<file path="config.mk">
export PLATFORM = ihp-sg13g2
export DESIGN_NAME = id_token_tracker_flat
export DESIGN_NICKNAME = d
export VERILOG_FILES = /design/src/rtl/id_token_tracker_pkg.sv /design/src/rtl/id_token_tracker_if.sv /design/src/rtl/id_len_fifo.sv /design/src/rtl/id_token_tracker.sv /design/src/flat_wrapper.sv
export SDC_FILE = /design/constraint.sdc
export NUM_CORES = 1
export LEC_CHECK = 0
export BUFFER_PORTS_ARGS = -buffer_cell sg13g2_buf_2
export CAP_MARGIN = 20
export CORE_ASPECT_RATIO = 1.25
export CORE_UTILIZATION = 45
export CTS_CLUSTER_DIAMETER = 40
export DETAILED_ROUTE_END_ITERATION = 10
export PLACE_DENSITY = 0.68
export REMOVE_ABC_BUFFERS = 1
export SLEW_MARGIN = 20
export SYNTH_ARGS = -nofsm -noshare
export SYNTH_HDL_FRONTEND = slang
export SYNTH_SLANG_ARGS = --single-unit
</file>
<file path="constraint.sdc">
create_clock -name clk -period 1.1 [get_ports clk]
set_input_delay 0 -clock clk [delete_from_list [all_inputs] [get_ports clk]]
set_output_delay 0 -clock clk [all_outputs]
set_load 0.05 [all_outputs]
</file>
<file path="src/rtl/id_token_tracker_pkg.sv">
// Shared definitions for the identifier token tracker: ASCII bounds, char classes, mirror states.
package id_token_tracker_pkg;

  localparam int unsigned LEN_W_DEF = 6;
  localparam int unsigned DEPTH_DEF = 4;
  localparam int unsigned CNT_W_DEF = 16;

  localparam logic [7:0] ASCII_UC_A = 8'h41;
  localparam logic [7:0] ASCII_UC_Z = 8'h5A;
  localparam logic [7:0] ASCII_LC_A = 8'h61;
  localparam logic [7:0] ASCII_LC_Z = 8'h7A;
  localparam logic [7:0] ASCII_0    = 8'h30;
  localparam logic [7:0] ASCII_9    = 8'h39;

  typedef enum logic [1:0] {
    CLS_O = 2'd0,
    CLS_L = 2'd1,
    CLS_D = 2'd2
  } char_cls_e;

  // Numbering matches the upstream recogniser so the two machines can be compared directly.
  typedef enum logic [1:0] {
    S_IDLE  = 2'd0,
    S_ALPHA = 2'd1,
    S_DIGIT = 2'd2
  } mirror_state_e;

  function automatic char_cls_e char_class(input logic [7:0] c);
    if ((c >= ASCII_UC_A && c <= ASCII_UC_Z) || (c >= ASCII_LC_A && c <= ASCII_LC_Z))
      return CLS_L;
    if (c >= ASCII_0 && c <= ASCII_9)
      return CLS_D;
    return CLS_O;
  endfunction

endpackage

</file>
<file path="src/rtl/id_token_tracker_if.sv">
// Token length stream (valid/ready) between the tracker and its consumer.
interface id_token_tracker_if #(
  parameter int unsigned LEN_W = 6
);
  logic [LEN_W-1:0] tok_len;
  logic             tok_valid;
  logic             tok_ready;

  modport master (output tok_len, output tok_valid, input tok_ready);
  modport slave  (input tok_len, input tok_valid, output tok_ready);
endinterface

</file>
<file path="src/rtl/id_len_fifo.sv">
// Small FIFO for completed token lengths; head, empty and full are registered.
module id_len_fifo #(
  parameter int unsigned WIDTH = 6,
  parameter int unsigned DEPTH = 4
) (
  input  logic             clk,
  input  logic             rst,
  input  logic             push,
  input  logic [WIDTH-1:0] din,
  input  logic             pop,
  output logic             full,
  output logic             empty,
  output logic [WIDTH-1:0] dout
);
  localparam int unsigned AW = $clog2(DEPTH);
  localparam int unsigned PW = AW + 1;

  logic [WIDTH-1:0] mem [DEPTH];
  logic [PW-1:0]    wr_ptr, rd_ptr, wr_ptr_n, rd_ptr_n;
  logic             push_ok, pop_ok, empty_n, full_n;
  logic [WIDTH-1:0] dout_n;

  // A pop on a full FIFO frees the slot the same-edge push lands in.
  always_comb begin
    pop_ok   = pop && !empty;
    push_ok  = push && (!full || pop_ok);
    wr_ptr_n = wr_ptr + PW'(push_ok);
    rd_ptr_n = rd_ptr + PW'(pop_ok);
    empty_n  = (wr_ptr_n == rd_ptr_n);
    full_n   = (wr_ptr_n[AW] != rd_ptr_n[AW]) && (wr_ptr_n[AW-1:0] == rd_ptr_n[AW-1:0]);
    dout_n   = (push_ok && (wr_ptr[AW-1:0] == rd_ptr_n[AW-1:0])) ? din
                                                                 : mem[rd_ptr_n[AW-1:0]];
  end

  always_ff @(posedge clk) begin
    if (rst) begin
      wr_ptr <= '0;
      rd_ptr <= '0;
      empty  <= 1'b1;
      full   <= 1'b0;
      dout   <= '0;
    end else begin
      wr_ptr <= wr_ptr_n;
      rd_ptr <= rd_ptr_n;
      empty  <= empty_n;
      full   <= full_n;
      dout   <= dout_n;
    end
  end

  always_ff @(posedge clk) begin
    if (push_ok) mem[wr_ptr[AW-1:0]] <= din;
  end

endmodule

</file>
<file path="src/rtl/id_token_tracker.sv">
// Measures and counts identifiers (letter run then digit run) and queues their lengths.
// Optional match cross-check against an internal mirror: define ID_TRK_XCHECK_EN.
module id_token_tracker
  import id_token_tracker_pkg::*;
#(
  parameter int unsigned LEN_W = LEN_W_DEF,
  parameter int unsigned DEPTH = DEPTH_DEF,
  parameter int unsigned CNT_W = CNT_W_DEF
) (
  input  logic                clk,
  input  logic                rst,
  input  logic [7:0]          char,
  input  logic                match,
  id_token_tracker_if.master  tok,
  output logic [CNT_W-1:0]    tok_cnt,
  output logic                ovf,
  output logic                err
);
  localparam logic [LEN_W-1:0] LEN_MAX = {LEN_W{1'b1}};

  mirror_state_e    state, state_n;
  logic [LEN_W-1:0] len, len_n, len_inc;
  char_cls_e        cls;
  logic             emit;
  logic             fifo_full, fifo_empty, pop_eff;

  always_ff @(posedge clk) begin
    if (rst) begin
      state <= S_IDLE;
      len   <= '0;
    end else begin
      state <= state_n;
      len   <= len_n;
    end
  end

  // Mirror of the recogniser plus saturating run length.
  always_comb begin
    cls     = char_class(char);
    len_inc = (len == LEN_MAX) ? len : len + LEN_W'(1);
    state_n = S_IDLE;
    len_n   = '0;
    emit    = 1'b0;
    case (state)
      S_IDLE: begin
        if (cls == CLS_L) begin
          state_n = S_ALPHA;
          len_n   = LEN_W'(1);
        end
      end
      S_ALPHA: begin
        if (cls == CLS_L) begin
          state_n = S_ALPHA;
          len_n   = len_inc;
        end else if (cls == CLS_D) begin
          state_n = S_DIGIT;
          len_n   = len_inc;
        end
      end
      S_DIGIT: begin
        if (cls == CLS_D) begin
          state_n = S_DIGIT;
          len_n   = len_inc;
        end else if (cls == CLS_L) begin
          state_n = S_ALPHA;
          len_n   = LEN_W'(1);
        end
      end
      default: begin
        state_n = S_IDLE;
        len_n   = '0;
      end
    endcase
    emit = (state == S_DIGIT) && (state_n != S_DIGIT);
  end

  id_len_fifo #(
    .WIDTH (LEN_W),
    .DEPTH (DEPTH)
  ) u_fifo (
    .clk   (clk),
    .rst   (rst),
    .push  (emit),
    .din   (len),
    .pop   (tok.tok_ready),
    .full  (fifo_full),
    .empty (fifo_empty),
    .dout  (tok.tok_len)
  );

  assign tok.tok_valid = !fifo_empty;
  assign pop_eff       = tok.tok_ready && !fifo_empty;

  always_ff @(posedge clk) begin
    if (rst) begin
      tok_cnt <= '0;
      ovf     <= 1'b0;
    end else begin
      if (emit) tok_cnt <= tok_cnt + CNT_W'(1);
      if (emit && fifo_full && !pop_eff) ovf <= 1'b1;
    end
  end

`ifdef ID_TRK_XCHECK_EN
  logic armed;

  // Both machines are known idle once an 'other' char has been seen.
  always_ff @(posedge clk) begin
    if (rst) begin
      armed <= 1'b0;
      err   <= 1'b0;
    end else begin
      if (cls == CLS_O) armed <= 1'b1;
      if (armed && (match != (state == S_DIGIT))) err <= 1'b1;
    end
  end
`else
  logic unused_match;
  assign unused_match = match;
  assign err          = 1'b0;
`endif

endmodule

</file>
<file path="src/flat_wrapper.sv">
// flat-port wrapper written by rule: the top's interface ports become plain ports
module id_token_tracker_flat import id_token_tracker_pkg::*;
#(
  parameter int unsigned LEN_W = LEN_W_DEF,
  parameter int unsigned DEPTH = DEPTH_DEF,
  parameter int unsigned CNT_W = CNT_W_DEF
)
  (clk, rst, char, match, tok_cnt, ovf, err, tok_tok_len, tok_tok_valid, tok_tok_ready);
  id_token_tracker_if #(.LEN_W(LEN_W)) tok_i ();
  input  logic clk;
  input  logic rst;
  input  logic [7:0] char;
  input  logic match;
  output logic [CNT_W-1:0] tok_cnt;
  output logic ovf;
  output logic err;
  output wire logic [$bits(tok_i.tok_len)-1:0] tok_tok_len;
  output wire logic [$bits(tok_i.tok_valid)-1:0] tok_tok_valid;
  input wire logic [$bits(tok_i.tok_ready)-1:0] tok_tok_ready;
  assign tok_tok_len = tok_i.tok_len;
  assign tok_tok_valid = tok_i.tok_valid;
  assign tok_i.tok_ready = tok_tok_ready;
  id_token_tracker #(.LEN_W(LEN_W), .DEPTH(DEPTH), .CNT_W(CNT_W)) u_core (.clk(clk), .rst(rst), .char(char), .match(match), .tok(tok_i), .tok_cnt(tok_cnt), .ovf(ovf), .err(err));
endmodule
</file>
Word level (Yosys, flattened, before mapping)
Memory sizes are Yosys's and may differ from the RTL's. A register that Yosys moved wholly into a read port is not among the register bits.
Index checks and enable logic that the tools add are counted.
{"block": "totals", "n_memories": 1, "reg_bits": 33, "out_inout_bits": 25, "in_bits": 12, "mem_bits_rw": 24}
{"memory": "u_core.u_fifo.mem", "depth": 4, "width": 6, "rd": 1, "rd_ports_with_merged_regs": 1, "write_ports": 1, "line": "id_len_fifo.sv:18", "rtl": "logic [WIDTH-1:0] mem [DEPTH];"}
{"block": "op_classes", "n_eq_ne": 9, "order_cmp": 6, "n_reduce_logical": 15, "add_sub_neg": 4, "mux": 20}
{"op": "6-bit 2-to-1 mux", "count": 4}
{"op": "6-bit one-hot mux with 3 select lines", "count": 1}
{"op": "16-bit by 1-bit adder with 16-bit output, second input constant", "count": 1}
{"op": "8-bit by 7-bit greater-or-equal comparator with 1-bit output, second input constant", "count": 2}
{"op": "8-bit by 7-bit less-or-equal comparator with 1-bit output, second input constant", "count": 2}
{"op": "2-bit 2-to-1 mux", "count": 7}
{"op": "1-bit logical AND", "count": 9}
{"op": "8-bit by 6-bit greater-or-equal comparator with 1-bit output, second input constant", "count": 1}
{"op": "8-bit by 6-bit less-or-equal comparator with 1-bit output, second input constant", "count": 1}
{"op": "1-bit 2-to-1 mux", "count": 7}
{"op": "3-bit by 1-bit adder with 3-bit output", "count": 2}
{"op": "6-bit by 1-bit adder with 6-bit output, second input constant", "count": 1}
{"op": "6-bit == test, second input constant", "count": 1}
{"op": "2-bit one-hot mux with 3 select lines", "count": 1}
{"op": "2-bit by 1-bit == test with 1-bit output, second input constant", "count": 2}
{"op": "2-bit == test, second input constant", "count": 2}
{"op": "3-bit == test", "count": 1}
{"op": "1-bit zero test", "count": 3}
{"op": "2-bit == test", "count": 1}
{"op": "2-bit zero test", "count": 1}
{"op": "1-bit logical OR", "count": 2}
{"op": "2-bit != test, second input constant", "count": 1}
{"op": "1-bit != test", "count": 1}

Longest topological paths before layout
Gate-level depths: netlist of run 1.
{"block": "logic_depth", "word_depth": 17, "depth_mapped": 8, "mapped_depth_nobuf": 6}

Hierarchy
From an unflattened synthesis of run 1, not the netlist that was laid out.
{"block": "unflattened", "hier_cells": 350, "area_unflattened_um2": 6426.5}
{"mod": "id_len_fifo", "cells_per_inst": 183, "seq_area_each_um2": 1861.6, "n_inst": 1, "area_per_inst_um2": 3741.3}
{"mod": "id_token_tracker", "cells_per_inst": 167, "seq_area_each_um2": 1224.7, "n_inst": 1, "area_per_inst_um2": 2685.2}

Worst setup path before layout of run 1
OpenSTA, ideal clock, no wires.
{"block": "synth_timing", "kind": "flip-flop to flip-flop", "startpoint": "reg u_core.tok_cnt[2]", "endpoint": "reg u_core.tok_cnt[12]", "path_stages_with_launch": 8, "n_path_buf": 1, "arrival_time_ns": 1.286, "synth_period_minus_slack_ns": 1.409, "setup_slack_ns": -0.309, "path_cell_list": "dfrbpq_1 and3_1 and4_1 and4_2 buf_2 nand4_1 xor2_1 nor2_1"}
{"block": "synth_between", "elab_chain_cells": 1}
{"item": "from (decl)", "line": "id_token_tracker.sv:15", "rtl": "output logic [CNT_W-1:0] tok_cnt,"}
{"item": "from (signal assigned)", "line": "id_token_tracker.sv:99", "rtl": "if (emit) tok_cnt <= tok_cnt + CNT_W'(1);"}
{"item": "16-bit by 1-bit adder with 16-bit output", "line": "id_token_tracker.sv:99"}
Every way passes these cells.
A chain may end at the register's enable or synchronous reset.

Worst setup path in the final report of run 1
{"block": "layout_timing", "startpoint": "reg u_core.tok_cnt[2]", "endpoint": "reg u_core.tok_cnt[10]"}
Same word-level chain as after synthesis.

==> metrics, run 1 <==
result of the run finished, violations left; failing checks fanout limit, setup timing; vias per std cell 5.074; power per unit of standard cell area between 600 and 700 nW/um^2; Largest delay share family, worst path simple AND/OR/NAND/NOR gates; buffer and inverter count on the worst path 1; fraction of final layout cells sized beyond drive strength 1 23.65%; Max VDD drop around 5.4 mV; leakage power figure 324.6 nW; proportion of netlist area held by the largest area contributor 56.66%; FILL cells 605; RSZ-0062 raised after global routing true; insertion delay to the later sink of the worst-skew pair 0.33 ns; CP max stage cell sg13g2_and4_2; largest fanout on the critical path 6; total inserted antenna cells 0; achievable frequency 0.8436 GHz; largest incremental delay on the critical path 0.25 ns; critical path capture point type flip-flop; main combinational cell family by area after synthesis simple AND/OR/NAND/NOR gates; DRC violation total after the first TritonRoute iteration between 100 and 150; global placement routability congestion 0.4458; multiplexer share of the synthesized area a little under an eighth; final setup skew 0.005314 ns; Remaining DRCs 0; DR WL/cell 20.89 um; Yosys cell types 31; transition time at the pin with the least slew margin 0.1889 ns; area overhead of the layout relative to synthesis 35.64%; class of the most critical hold timing path input port to flip-flop; final critical path time including I/O delays and setup 1.185 ns; CTS clk-pin slew, worst paths roughly 0.030 ns; R2R setup slack -0.09 ns; max cap viols 0; aggregate negative setup slack -0.7667 ns; die height 158.0 um; Post-DP HPWL roughly 6700 um; root cell of the clock tree sg13g2_buf_4; DR WL Metal4 234 um; area of all sequential standard cells 3095 sq um; post-route fraction of the period consumed by the critical path 107.8%; Final Instance Count excl. Fillers about 440; full die area between 20000 and 25000 sq um; standard cell area after detailed placement roughly 6600 sq um; Worst Reg2Reg Path Length in Cells 7; detailed-router iteration count before antenna repair 4; most frequent standard cell in the layout excluding fill and tap cells sg13g2_tiehi; number of top-level pins 37; cell types with the largest area share after synthesis sg13g2_dfrbpq_1 57%, sg13g2_mux2_1 5.7%, sg13g2_xor2_1 4.5%; final hold slack roughly 0.011 ns; Initial Utilization 45.99%; Metal2 wire length 5508 um; origin of the worst min-delay path char[0]; worst path cell trace and3_1 > and4_1 > and4_2 > buf_1 > nand3_1 > xor2_1 > nor2_1; pin count of the biggest net entering global routing 17; total wire length 9277 um; htree depth 4; worst r2r dst u_core.tok_cnt[10]$_SDFFE_PP0P_; tap cells 0; total track usage under 10%; number of cells after detailed placement 403; post-route design area roughly 7400 sq um; total congestion overflow 0; clock buffers created by TritonCTS 17; number of failing setup endpoints in the final timing report 17; net total in the final layout ~460; count of final hold-check violations 0; vias in the first global route 2405; Worst Setup Slack post-DPL -0.09733 ns; Detail Route Antenna Nets 0; count of port buffers added during placement 34; pins over their fanout limit 1; largest buffer count on any clock path 2; CP startpoint kind flip-flop; commonest non-fill, non-tap cells in the layout 63 x sg13g2_tiehi, 58 x sg13g2_dfrbpq_1, 51 x sg13g2_buf_1; hold path endpoint u_core.state[0]$_SDFF_PP0_; part of the Yosys area used for sequential elements 56.66%; Avg Cell Area, Syn 20.48 sq um; TritonCTS sink count 63; synth warn 1; final max-slew violation count 0; post-synthesis compound-gate area fraction 4.131%; count of state elements after synthesis 63; synthesized-area fraction occupied by and/or/nand/nor cells 16.59%; CP arrival 1.39 ns; required time at the endpoint of the critical path 1.30 ns; DR WL Metal3 3534 um; Synth area leader sg13g2_dfrbpq_1; worst max-slew margin expressed relative to the limit 92.47%; synthesized instance count 266; area of the multi-input gates 2248 sq um; Crit Path Class flip-flop to flip-flop; first-pass GRT wire length 14970 um; antenna violations before repair 0; xor and xnor fraction of the mapped netlist area 7.462%; Die Wd 133.4 um; vias after detailed routing 2253; summed instance area of the synthesized netlist 5447 sq um; Placement Rows 32; Hold Path Stages 4; Core Area approximately 12000 sq um; CTS tree done; startpoint of the worst-slack reg-to-reg timing path u_core.tok_cnt[2]$_SDFFE_PP0P_; slack of the critical path -0.08542 ns
area by class of cell:
type	instances	area share, %
multi-input cells	179	30.43
inverters	6	0.4420
tie cells	64	6.287
clock buffers	17	5.305
clock inverters	1	0.07367
repair buffers	114	15.57
flip-flops and latches	63	41.90
routing by layer:
layer / vias up / global-route usage, % / part of all wire, %
Metal1: 1266 / - / -
Metal2: 956 / 17.48 / 59
Metal3: 31 / 9.575 / 38
Metal4: 0 / 0 / 2.5
Metal5: - / 0 / 0
cells in the mapped netlist:
master           number
sg13g2_nor3_2         1
sg13g2_nand3_1       12
sg13g2_tielo          1
sg13g2_a21o_1         2
sg13g2_and3_1         2
sg13g2_mux4_1         6
sg13g2_or3_1          1
sg13g2_inv_1          6
sg13g2_o21ai_1        9
sg13g2_nor2_1        26
sg13g2_buf_8          1
sg13g2_nor2b_1        3
sg13g2_a21oi_1       13
sg13g2_or4_2          1
sg13g2_and2_1         5
sg13g2_and4_1         2
sg13g2_nor3_1         6
sg13g2_buf_2          5
sg13g2_xnor2_1       11
sg13g2_mux2_1        17
sg13g2_xor2_1        17
sg13g2_nand2_1       16
sg13g2_and4_2         1
sg13g2_nand3b_1       4
sg13g2_dfrbpq_1      63
sg13g2_buf_1         10
sg13g2_mux2_2         5
sg13g2_nand2b_1       8
sg13g2_tiehi          1
sg13g2_nand4_1       10
sg13g2_or4_1          1
state kept, by name, indices dropped and copies added, names as in the netlist:
register              count
u_core.u_fifo.dout        6
u_core.tok_cnt           16
u_core.u_fifo.full        1
u_core.u_fifo.wr_ptr      3
u_core.u_fifo.rd_ptr      3
u_core.ovf                1
u_core.u_fifo.mem        24
u_core.state              2
u_core.len                6
u_core.u_fifo.empty       1
power by group:
group,switching (W),internal [W]
combinational,0.0000657,0.0000375
sequential,0.00000215,0.00310
clock,0.000614,0.00110
total,0.000681,0.00423
repair_timing:
| action | 4_1_cts | 5_1_grt |
|---|---|---|
| setup buffers | 9 | 10 |
| hold endpoints to repair | 5 | 0 |
| resized for setup | 11 | 32 |
| cloned | 0 | 0 |
| endpoints found under the setup margin | 28 | 49 |
| hold buffers | 4 | 0 |
| pin swaps | 17 | 16 |
how the worst max path moves through the flow:
stage	endpoint	slack, ns	from	depth (start not counted)
2_1_floorplan	u_core.u_fifo.dout[0]$_SDFF_PP0_	-0.33	u_core.u_fifo.empty$_SDFF_PP1_	6
3_3_place_gp	u_core.tok_cnt[15]$_SDFFE_PP0P_	-0.07	u_core.tok_cnt[4]$_SDFFE_PP0P_	6
6_report	u_core.tok_cnt[10]$_SDFFE_PP0P_	-0.09	u_core.tok_cnt[2]$_SDFFE_PP0P_	7
5_1_grt	u_core.tok_cnt[10]$_SDFFE_PP0P_	-0.15	u_core.tok_cnt[2]$_SDFFE_PP0P_	7
4_1_cts	u_core.tok_cnt[8]$_SDFFE_PP0P_	-0.08	u_core.tok_cnt[4]$_SDFFE_PP0P_	7
3_5_place_dp	u_core.u_fifo.full$_SDFF_PP0_	-0.1	u_core.u_fifo.rd_ptr[0]$_SDFF_PP0_	7
cells by family (layout without fill, tap and decap cells):
kind of cell / after synthesis / in the layout
muxes: 28 / 28
AOI/OAI and AO/OA: 24 / 24
other: 2 / 64
DFF: 63 / 63
and+or+nand+nor: 99 / 99
xor gates and xnor gates: 28 / 28
buffers and inverters: 22 / 138
worst min-delay path, stage by stage:
cell and delay (ns):
sg13g2_buf_2 0.06, sg13g2_o21ai_1 0.11, sg13g2_nor3_2 0.05, sg13g2_buf_2 0.08
per-stage QoR:
step	power [W]	util (%)
after floorplan	0.003175	-
after global placement	0.003216	55.53
after detailed placement	0.003218	55.53
after CTS	0.004944	60.32
after global routing	0.005072	62.38
final	0.004917	62.38
Note: power is estimated with default switching activity, not from simulation.
==> inputs of run 2 (changes only) <==
- CORE_ASPECT_RATIO: 1.25 -> 1.2
- SKIP_CTS_REPAIR_TIMING: not set -> 1
==> run 2 against run 1 <==
Effect of this change:
- the flow still finishes with violations (fanout limit, setup timing)
- largest power group unchanged
- critical path depth is 1 higher
- utilization down 1.2 points
- critical endpoint is now u_core.u_fifo.full$_SDFF_PP0_
- register-to-register slack worse by 0.03 ns
- sequential share of layout area rose by 1.2 points
==> metrics, run 2 (synthesis results as in run 1) <==
proportion of power drawn by the clock network 35.1% (was 34.8%); Initial Utilization 46.56% (was 45.99%); count of port buffers added during placement 34 (unchanged); post-route design area 7156 sq um (was 7388 sq um); switching power as a share of total power 14.20% (was 13.86%); Critical path origin u_core.u_fifo.empty$_SDFF_PP1_ (was u_core.tok_cnt[2]$_SDFFE_PP0P_); CTS clk-pin slew, worst paths 0.03 ns (about the same); combinational power share 2.0% (was 2.1%); flip-flop count of the largest register after layout 24 (unchanged); first-pass GRT wire length 14570 um (was 14970 um); achievable frequency 0.8206 GHz (was 0.8436 GHz); Max VDD drop 7.240 mV (was 5.437 mV); count of final hold-check violations 0 (unchanged); pins over their fanout limit 1 (unchanged); transition time at the pin with the least slew margin 0.2236 ns (was 0.1889 ns); tap cells 0 (unchanged); DR WL/cell 21.28 um (was 20.89 um); root cell of the clock tree sg13g2_buf_4 (unchanged); total congestion overflow 0 (unchanged); largest incremental delay on the critical path 0.19 ns (was 0.25 ns); R2R setup slack -0.12 ns (was -0.09 ns); Util after Layout 61.17% (was 62.38%); required time at the endpoint of the critical path 1.30 ns (about the same); final critical path time including I/O delays and setup 1.219 ns (was 1.185 ns); leakage power figure 326.0 nW (was 324.6 nW); number of failing setup endpoints in the final timing report 17 (unchanged); Placement Rows 31 (was 32); Detail Route Antenna Nets 0 (unchanged); CP arrival 1.42 ns (was 1.39 ns); area overhead of the layout relative to synthesis 31.38% (was 35.64%); total wire length 9128 um (was 9277 um); Crit Path Class flip-flop to flip-flop (unchanged); CTS tree done (unchanged); Remaining DRCs 0 (unchanged); htree depth 4 (unchanged); worst max-slew margin expressed relative to the limit 91.08% (was 92.47%); CP startpoint kind flip-flop (unchanged); insertion delay to the later sink of the worst-skew pair 0.34 ns (was 0.33 ns); class of the most critical hold timing path input port to flip-flop (unchanged); standard cell area after detailed placement 6599 sq um (was 6577 sq um); power per unit of standard cell area 689.2 nW/um^2 (was 665.5 nW/um^2); internal power of the cells 0.004231 W (was 0.004235 W); commonest non-fill, non-tap cells in the layout 63 x sg13g2_dfrbpq_1, 63 x sg13g2_tiehi, 46 x sg13g2_buf_1 (was 63 x sg13g2_tiehi, 58 x sg13g2_dfrbpq_1, 51 x sg13g2_buf_1); clock buffers created by TritonCTS 17 (unchanged); Worst Reg2Reg Path Length in Cells 8 (was 7); TritonCTS sink count 63 (unchanged); RSZ-0062 raised after global routing true (unchanged); CP max stage cell sg13g2_dfrbpq_1 (was sg13g2_and4_2); vias in the first global route 2337 (was 2405); failing checks fanout limit, setup timing (unchanged); worst path cell trace nand2b_2 > buf_1 > xor2_1 > buf_2 > nand3_1 > mux2_1 > and3_1 > nor3_2 (was and3_1 > and4_1 > and4_2 > buf_1 > nand3_1 > xor2_1 > nor2_1); total track usage 6.307% (was 6.505%); worst r2r dst u_core.u_fifo.full$_SDFF_PP0_ (was u_core.tok_cnt[10]$_SDFFE_PP0P_); final max-slew violation count 0 (unchanged); Worst Setup Slack post-DPL -0.1161 ns (was -0.09733 ns); number of top-level pins 37 (unchanged); Die Wd 135.4 um (was 133.4 um); slack of the critical path -0.1186 ns (was -0.08542 ns); vias after detailed routing 2276 (was 2253); aggregate negative setup slack -0.7633 ns (was -0.7667 ns); critical path capture point type flip-flop (unchanged); largest buffer count on any clock path 2 (unchanged); Post-DP HPWL 6761 um (was 6706 um); total inserted antenna cells 0 (unchanged); switching power 0.0007004 W (was 0.0006815 W); pin count of the biggest net entering global routing 17 (unchanged); Hold Path Stages 5 (was 4); DRC violation total after the first TritonRoute iteration 114 (was 104); die height 155.5 um (was 158.0 um); register share of total power 62.9% (was 63.1%); FILL cells 594 (was 605); post-route fraction of the period consumed by the critical path 110.8% (was 107.8%); vias per std cell 5.305 (was 5.074); largest fanout on the critical path 5 (was 6); final setup skew 0.002895 ns (was 0.005314 ns); startpoint of the worst-slack reg-to-reg timing path u_core.u_fifo.empty$_SDFF_PP1_ (was u_core.tok_cnt[2]$_SDFFE_PP0P_); global placement routability congestion 0.4440 (was 0.4458); result of the run finished, violations left (unchanged); antenna violations before repair 0 (unchanged); net total in the final layout 442 (was 457); detailed-router iteration count before antenna repair 4 (unchanged); max cap viols 0 (unchanged); origin of the worst min-delay path char[6] (was char[0]); buffer and inverter count on the worst path 2 (was 1); fraction of final layout cells sized beyond drive strength 1 20.75% (was 23.65%); final hold slack 0.01162 ns (was 0.01115 ns); full die area 21060 sq um (was 21080 sq um); area of the multi-input gates 2241 sq um (was 2248 sq um); Largest delay share family, worst path simple AND/OR/NAND/NOR gates (unchanged); Core Area 11700 sq um (was 11840 sq um); area of all sequential standard cells 3086 sq um (was 3095 sq um); hold path endpoint u_core.state[0]$_SDFF_PP0_ (unchanged)
==> run 2: changes by cell type in the layout (fill, tap and decap cells not counted), sizes merged <==
cell	previous run	this run
buf	127	113
dlygate4sd3	4	3
==> run 2: power by group through the flow <==
stage	logic [W]	registers, W	clock network [W]
after CTS	0.0000860	0.00310	0.00176
after detailed placement	0.0000856	0.00313	0
after floorplan	0.0000393	0.00314	0
final	0.0000984	0.00310	0.00173
after global placement	0.0000844	0.00313	0
after global routing	0.000112	0.00310	0.00187
==> run 2: how the worst max path moves through the flow <==
stage	end	slack, ns	depth (start not counted)
detailed placement	u_core.u_fifo.full$_SDFF_PP0_	-0.12	8
global placement	u_core.u_fifo.full$_SDFF_PP0_	-0.07	8
finish	u_core.u_fifo.full$_SDFF_PP0_	-0.12	8
CTS	u_core.u_fifo.full$_SDFF_PP0_	-0.14	8
floorplan	u_core.u_fifo.dout[0]$_SDFF_PP0_	-0.33	6
global route	u_core.u_fifo.full$_SDFF_PP0_	-0.19	8
==> run 2: layer usage <==
| metal | GRT usage (%) | routed length, um |
|---|---|---|
| Metal5 | 0 | 0 |
| Metal2 | 17.03 | 5458 |
| Metal4 | 0 | 145 |
| Metal3 | 9.055 | 3524 |
==> run 2: layout make-up <==
type                    instances  share of cell area (%)
inverters                       6                  0.4564
repair buffers                 99                   13.06
clock buffers                  17                   5.477
clock inverters                 1                 0.07606
multi-input cells             179                   31.31
tie cells                      64                   6.491
flip-flops and latches         63                   43.13
==> run 2: tightest hold or removal path, delay by kind of cell <==
kind / cells / cell delay [ns]
and+or+nand+nor: 2 / 0.10
buffers and inverters: 3 / 0.20
==> run 2: per-stage QoR <==
stage / power, W / std cells
CTS: 0.004951 / 422
global route: 0.005084 / 429
floorplan: 0.003175 / 312
finish: 0.004932 / 429
global placement: 0.003217 / 404
detailed placement: 0.003219 / 404
==> inputs of run 3 (changes only) <==
- PLACE_DENSITY: 0.68 -> 0.67
- SYNTH_HIERARCHICAL: not set -> 1
==> run 3 against run 2 <==
Effect of this change:
- the flow still finishes with violations (fanout limit, setup timing)
- first-iteration DRC count increased by 20%
- worst hold slack got worse by 0.0012 ns
- sequential share of layout area decreased by 5.8 points
==> metrics, run 3 <==
proportion of power drawn by the clock network 34.6% (was 35.1%); leakage power figure 397.2 nW (was 326.0 nW); transition time at the pin with the least slew margin 0.2474 ns (was 0.2236 ns); Initial Utilization 46.10% (was 46.56%); pins over their fanout limit 1 (unchanged); total inserted antenna cells 0 (unchanged); global placement routability congestion 0.4928 (was 0.4440); die height 165.9 um (was 155.5 um); vias after detailed routing 2903 (was 2276); Metal2 wire length 6456 um (was 5458 um); hold path endpoint u_core/state[0]$_SDFF_PP0_ (was u_core.state[0]$_SDFF_PP0_); CTS tree done (unchanged); max cap viols 0 (unchanged); achievable frequency 0.8662 GHz (was 0.8206 GHz); switching power as a share of total power 14.24% (was 14.20%); combinational power share 2.6% (was 2.0%); TritonCTS sink count 63 (unchanged); proportion of netlist area held by the largest area contributor 48.02% (was 56.66%); Synth area leader sg13g2_dfrbpq_1 (unchanged); RSZ-0062 raised after global routing true (unchanged); Crit Path Class flip-flop to flip-flop (unchanged); startpoint of the worst-slack reg-to-reg timing path u_core/tok_cnt[3]$_SDFFE_PP0P_ (was u_core.u_fifo.empty$_SDFF_PP1_); insertion delay to the later sink of the worst-skew pair 0.33 ns (was 0.34 ns); power per unit of standard cell area 598.2 nW/um^2 (was 689.2 nW/um^2); final setup skew 0.003588 ns (was 0.002895 ns); final critical path time including I/O delays and setup 1.154 ns (was 1.219 ns); commonest non-fill, non-tap cells in the layout 63 x sg13g2_tiehi, 61 x sg13g2_dfrbpq_1, 59 x sg13g2_buf_1, 59 x sg13g2_nor2_1, 51 x sg13g2_mux2_1 (was 63 x sg13g2_dfrbpq_1, 63 x sg13g2_tiehi, 46 x sg13g2_buf_1); final max-slew violation count 0 (unchanged); top flip-flop cell by instance count after synthesis sg13g2_dfrbpq_1 (unchanged); total track usage 6.340% (was 6.307%); most frequent standard cell in the layout excluding fill and tap cells sg13g2_tiehi; Avg Cell Area, Syn 18.36 sq um (was 20.48 sq um); antenna violations before repair 0 (unchanged); summed instance area of the synthesized netlist 6427 sq um (was 5447 sq um); tap cells 0 (unchanged); internal power of the cells 0.004244 W (was 0.004231 W); Worst Reg2Reg Path Length in Cells 6 (was 8); Yosys cell types 36 (was 31); flip-flop count of the largest register after layout 24 (unchanged); post-route fraction of the period consumed by the critical path 105.0% (was 110.8%); critical path capture point type flip-flop (unchanged); Hold Path Stages 6 (was 5); Final Instance Count excl. Fillers 527 (was 429); result of the run finished, violations left (unchanged); CP arrival 1.37 ns (was 1.42 ns); largest buffer count on any clock path 2 (unchanged); failing checks fanout limit, setup timing (unchanged); part of the Yosys area used for sequential elements 48.02% (was 56.66%); worst r2r dst u_core/tok_cnt[13]$_SDFFE_PP0P_ (was u_core.u_fifo.full$_SDFF_PP0_); fraction of final layout cells sized beyond drive strength 1 18.98% (was 20.75%); Detail Route Antenna Nets 0 (unchanged); number of cells after detailed placement 486 (was 404); number of top-level pins 37 (unchanged); CP startpoint kind flip-flop (unchanged); number of failing setup endpoints in the final timing report 10 (was 17); pin count of the biggest net entering global routing 17 (unchanged); Post-DP HPWL 8180 um (was 6761 um); required time at the endpoint of the critical path 1.31 ns (was 1.30 ns); Remaining DRCs 0 (unchanged); first-pass GRT wire length 17120 um (was 14570 um); count of final hold-check violations 0 (unchanged); full die area 23910 sq um (was 21060 sq um); worst max-slew margin expressed relative to the limit 90.13% (was 91.08%); commonest cells in the synthesized netlist 63 x sg13g2_dfrbpq_1, 62 x sg13g2_nor2_1, 51 x sg13g2_mux2_1 (was 63 x sg13g2_dfrbpq_1, 26 x sg13g2_nor2_1, 17 x sg13g2_mux2_1, 17 x sg13g2_xor2_1, 16 x sg13g2_nand2_1); Core Area 13940 sq um (was 11700 sq um); switching power 0.0007047 W (was 0.0007004 W); Placement Rows 34 (was 31); area overhead of the layout relative to synthesis 28.74% (was 31.38%); aggregate negative setup slack -0.2591 ns (was -0.7633 ns); root cell of the clock tree sg13g2_buf_4 (unchanged); most frequently used cell type in the post-synthesis netlist sg13g2_dfrbpq_1 (unchanged); total wire length 11210 um (was 9128 um); slack of the critical path -0.05447 ns (was -0.1186 ns); largest fanout on the critical path 7 (was 5); vias in the first global route 2762 (was 2337); CTS clk-pin slew, worst paths 0.03 ns (about the same); R2R setup slack -0.05 ns (was -0.12 ns); total congestion overflow 0 (unchanged); DR WL Metal3 4263 um (was 3524 um); synthesized instance count 350 (was 266); DR WL/cell 21.26 um (was 21.28 um); vias per std cell 5.509 (was 5.305); synth warn 5 (was 1); class of the most critical hold timing path input port to flip-flop (unchanged); Die Wd 144.1 um (was 135.4 um); Max VDD drop 16.65 mV (was 7.240 mV); register share of total power 62.8% (was 62.9%); htree depth 4 (unchanged); net total in the final layout 540 (was 442); FILL cells 755 (was 594); detailed-router iteration count before antenna repair 4 (unchanged); origin of the worst min-delay path char[6] (unchanged); cell types with the largest area share after synthesis sg13g2_dfrbpq_1 48%, sg13g2_mux2_1 14%, sg13g2_nor2_1 7.0% (was sg13g2_dfrbpq_1 57%, sg13g2_mux2_1 5.7%, sg13g2_xor2_1 4.5%); count of port buffers added during placement 34 (unchanged); DR WL Metal4 485 um (was 145 um); count of state elements after synthesis 63 (unchanged); DRC violation total after the first TritonRoute iteration 137 (was 114); clock buffers created by TritonCTS 17 (unchanged)
-- run 3: cell types whose count changed in the layout (fill, tap and decap cells not counted), moves of 8 or more --
cell / before / now
sg13g2_buf_1: 46 / 59
sg13g2_inv_1: 7 / 15
sg13g2_mux2_1: 17 / 51
sg13g2_nor2_1: 25 / 59
sg13g2_nor2b_1: 2 / 21
sg13g2_nor4_2: 0 / 9
sg13g2_o21ai_1: 9 / 17
sg13g2_xor2_1: 17 / 2
-- run 3: worst max path at each step --
| stage | start | to | slack, ns |
|---|---|---|---|
| finish | u_core/tok_cnt[3]$_SDFFE_PP0P_ | u_core/tok_cnt[13]$_SDFFE_PP0P_ | -0.05 |
| CTS | u_core/state[0]$_SDFF_PP0_ | u_core/u_fifo/empty$_SDFF_PP1_ | -0.11 |
| global route | u_core/tok_cnt[4]$_SDFFE_PP0P_ | u_core/tok_cnt[13]$_SDFFE_PP0P_ | -0.12 |
| global placement | u_core/state[0]$_SDFF_PP0_ | u_core/u_fifo/empty$_SDFF_PP1_ | -0.04 |
| floorplan | char[1] | u_core/u_fifo/empty$_SDFF_PP1_ | -0.23 |
| detailed placement | u_core/state[0]$_SDFF_PP0_ | u_core/u_fifo/empty$_SDFF_PP1_ | -0.11 |
-- run 3: routing by layer --
metal   track usage, %  share of wire, %
Metal3           8.455                38
Metal2           17.87                58
Metal4          0.2870               4.3
Metal5               0                 0
-- run 3: cell families (layout without fill, tap and decap cells) --
logic type      Yosys count  after routing  share of synthesized area (%)
simple gates            149            149                          20.89
buf+inv                  34            150                          5.223
xor+xnor                 10             10                          2.259
compound gates           34             34                          5.307
other cells               3             64                         0.3388
mux                      57             57                          17.96
flops                    63             63                          48.02
-- run 3: worst max-delay path, cell delays in order, from the launching register on --
cell and delay [ns]:
sg13g2_dfrbpq_1 0.18, sg13g2_and4_1 0.18, sg13g2_nand3_1 0.14, sg13g2_buf_4 0.13
sg13g2_buf_1 0.09, sg13g2_nor4_2 0.12, sg13g2_mux2_1 0.19
-- run 3: power by group through the flow --
stage	Combinational, W	Clock [W]	Sequential [W]
6_report	0.000130	0.00171	0.00311
2_1_floorplan	0.0000589	0	0.00314
5_1_grt	0.000148	0.00184	0.00311
3_3_place_gp	0.000114	0	0.00314
3_5_place_dp	0.000117	0	0.00314
4_1_cts	0.000117	0.00175	0.00311
-- run 3: layout make-up --
class | count | area (sq um) | area share (%)
inverters | 14 | 76.20 | 0.9211
flip-flops and latches | 63 | 3090 | 37.35
multi-input cells | 250 | 3112 | 37.61
clock buffers | 17 | 391.9 | 4.737
repair buffers | 118 | 1134 | 13.71
clock inverters | 1 | 5.443 | 0.06579
tie cells | 64 | 464.5 | 5.614
-- run 3: through the flow --
| stage | utilization [%] | worst slack [ns] | area, sq um | hold slack, ns | total power (W) |
|---|---|---|---|---|---|
| 6_report | 59.34 | -0.05447 | 8274 | 0.01038 | 0.004949 |
| 4_1_cts | 56.51 | -0.1097 | 7878 | -0.05338 | 0.004972 |
| 2_1_floorplan | - | -0.2324 | 6610 | 0.05272 | 0.003199 |
| 3_5_place_dp | 53.66 | -0.1072 | 7481 | 0.2823 | 0.003254 |
| 3_3_place_gp | 53.66 | -0.03745 | 7481 | 0.2825 | 0.003251 |
| 5_1_grt | 59.34 | -0.1241 | 8274 | 0.006119 | 0.005098 |
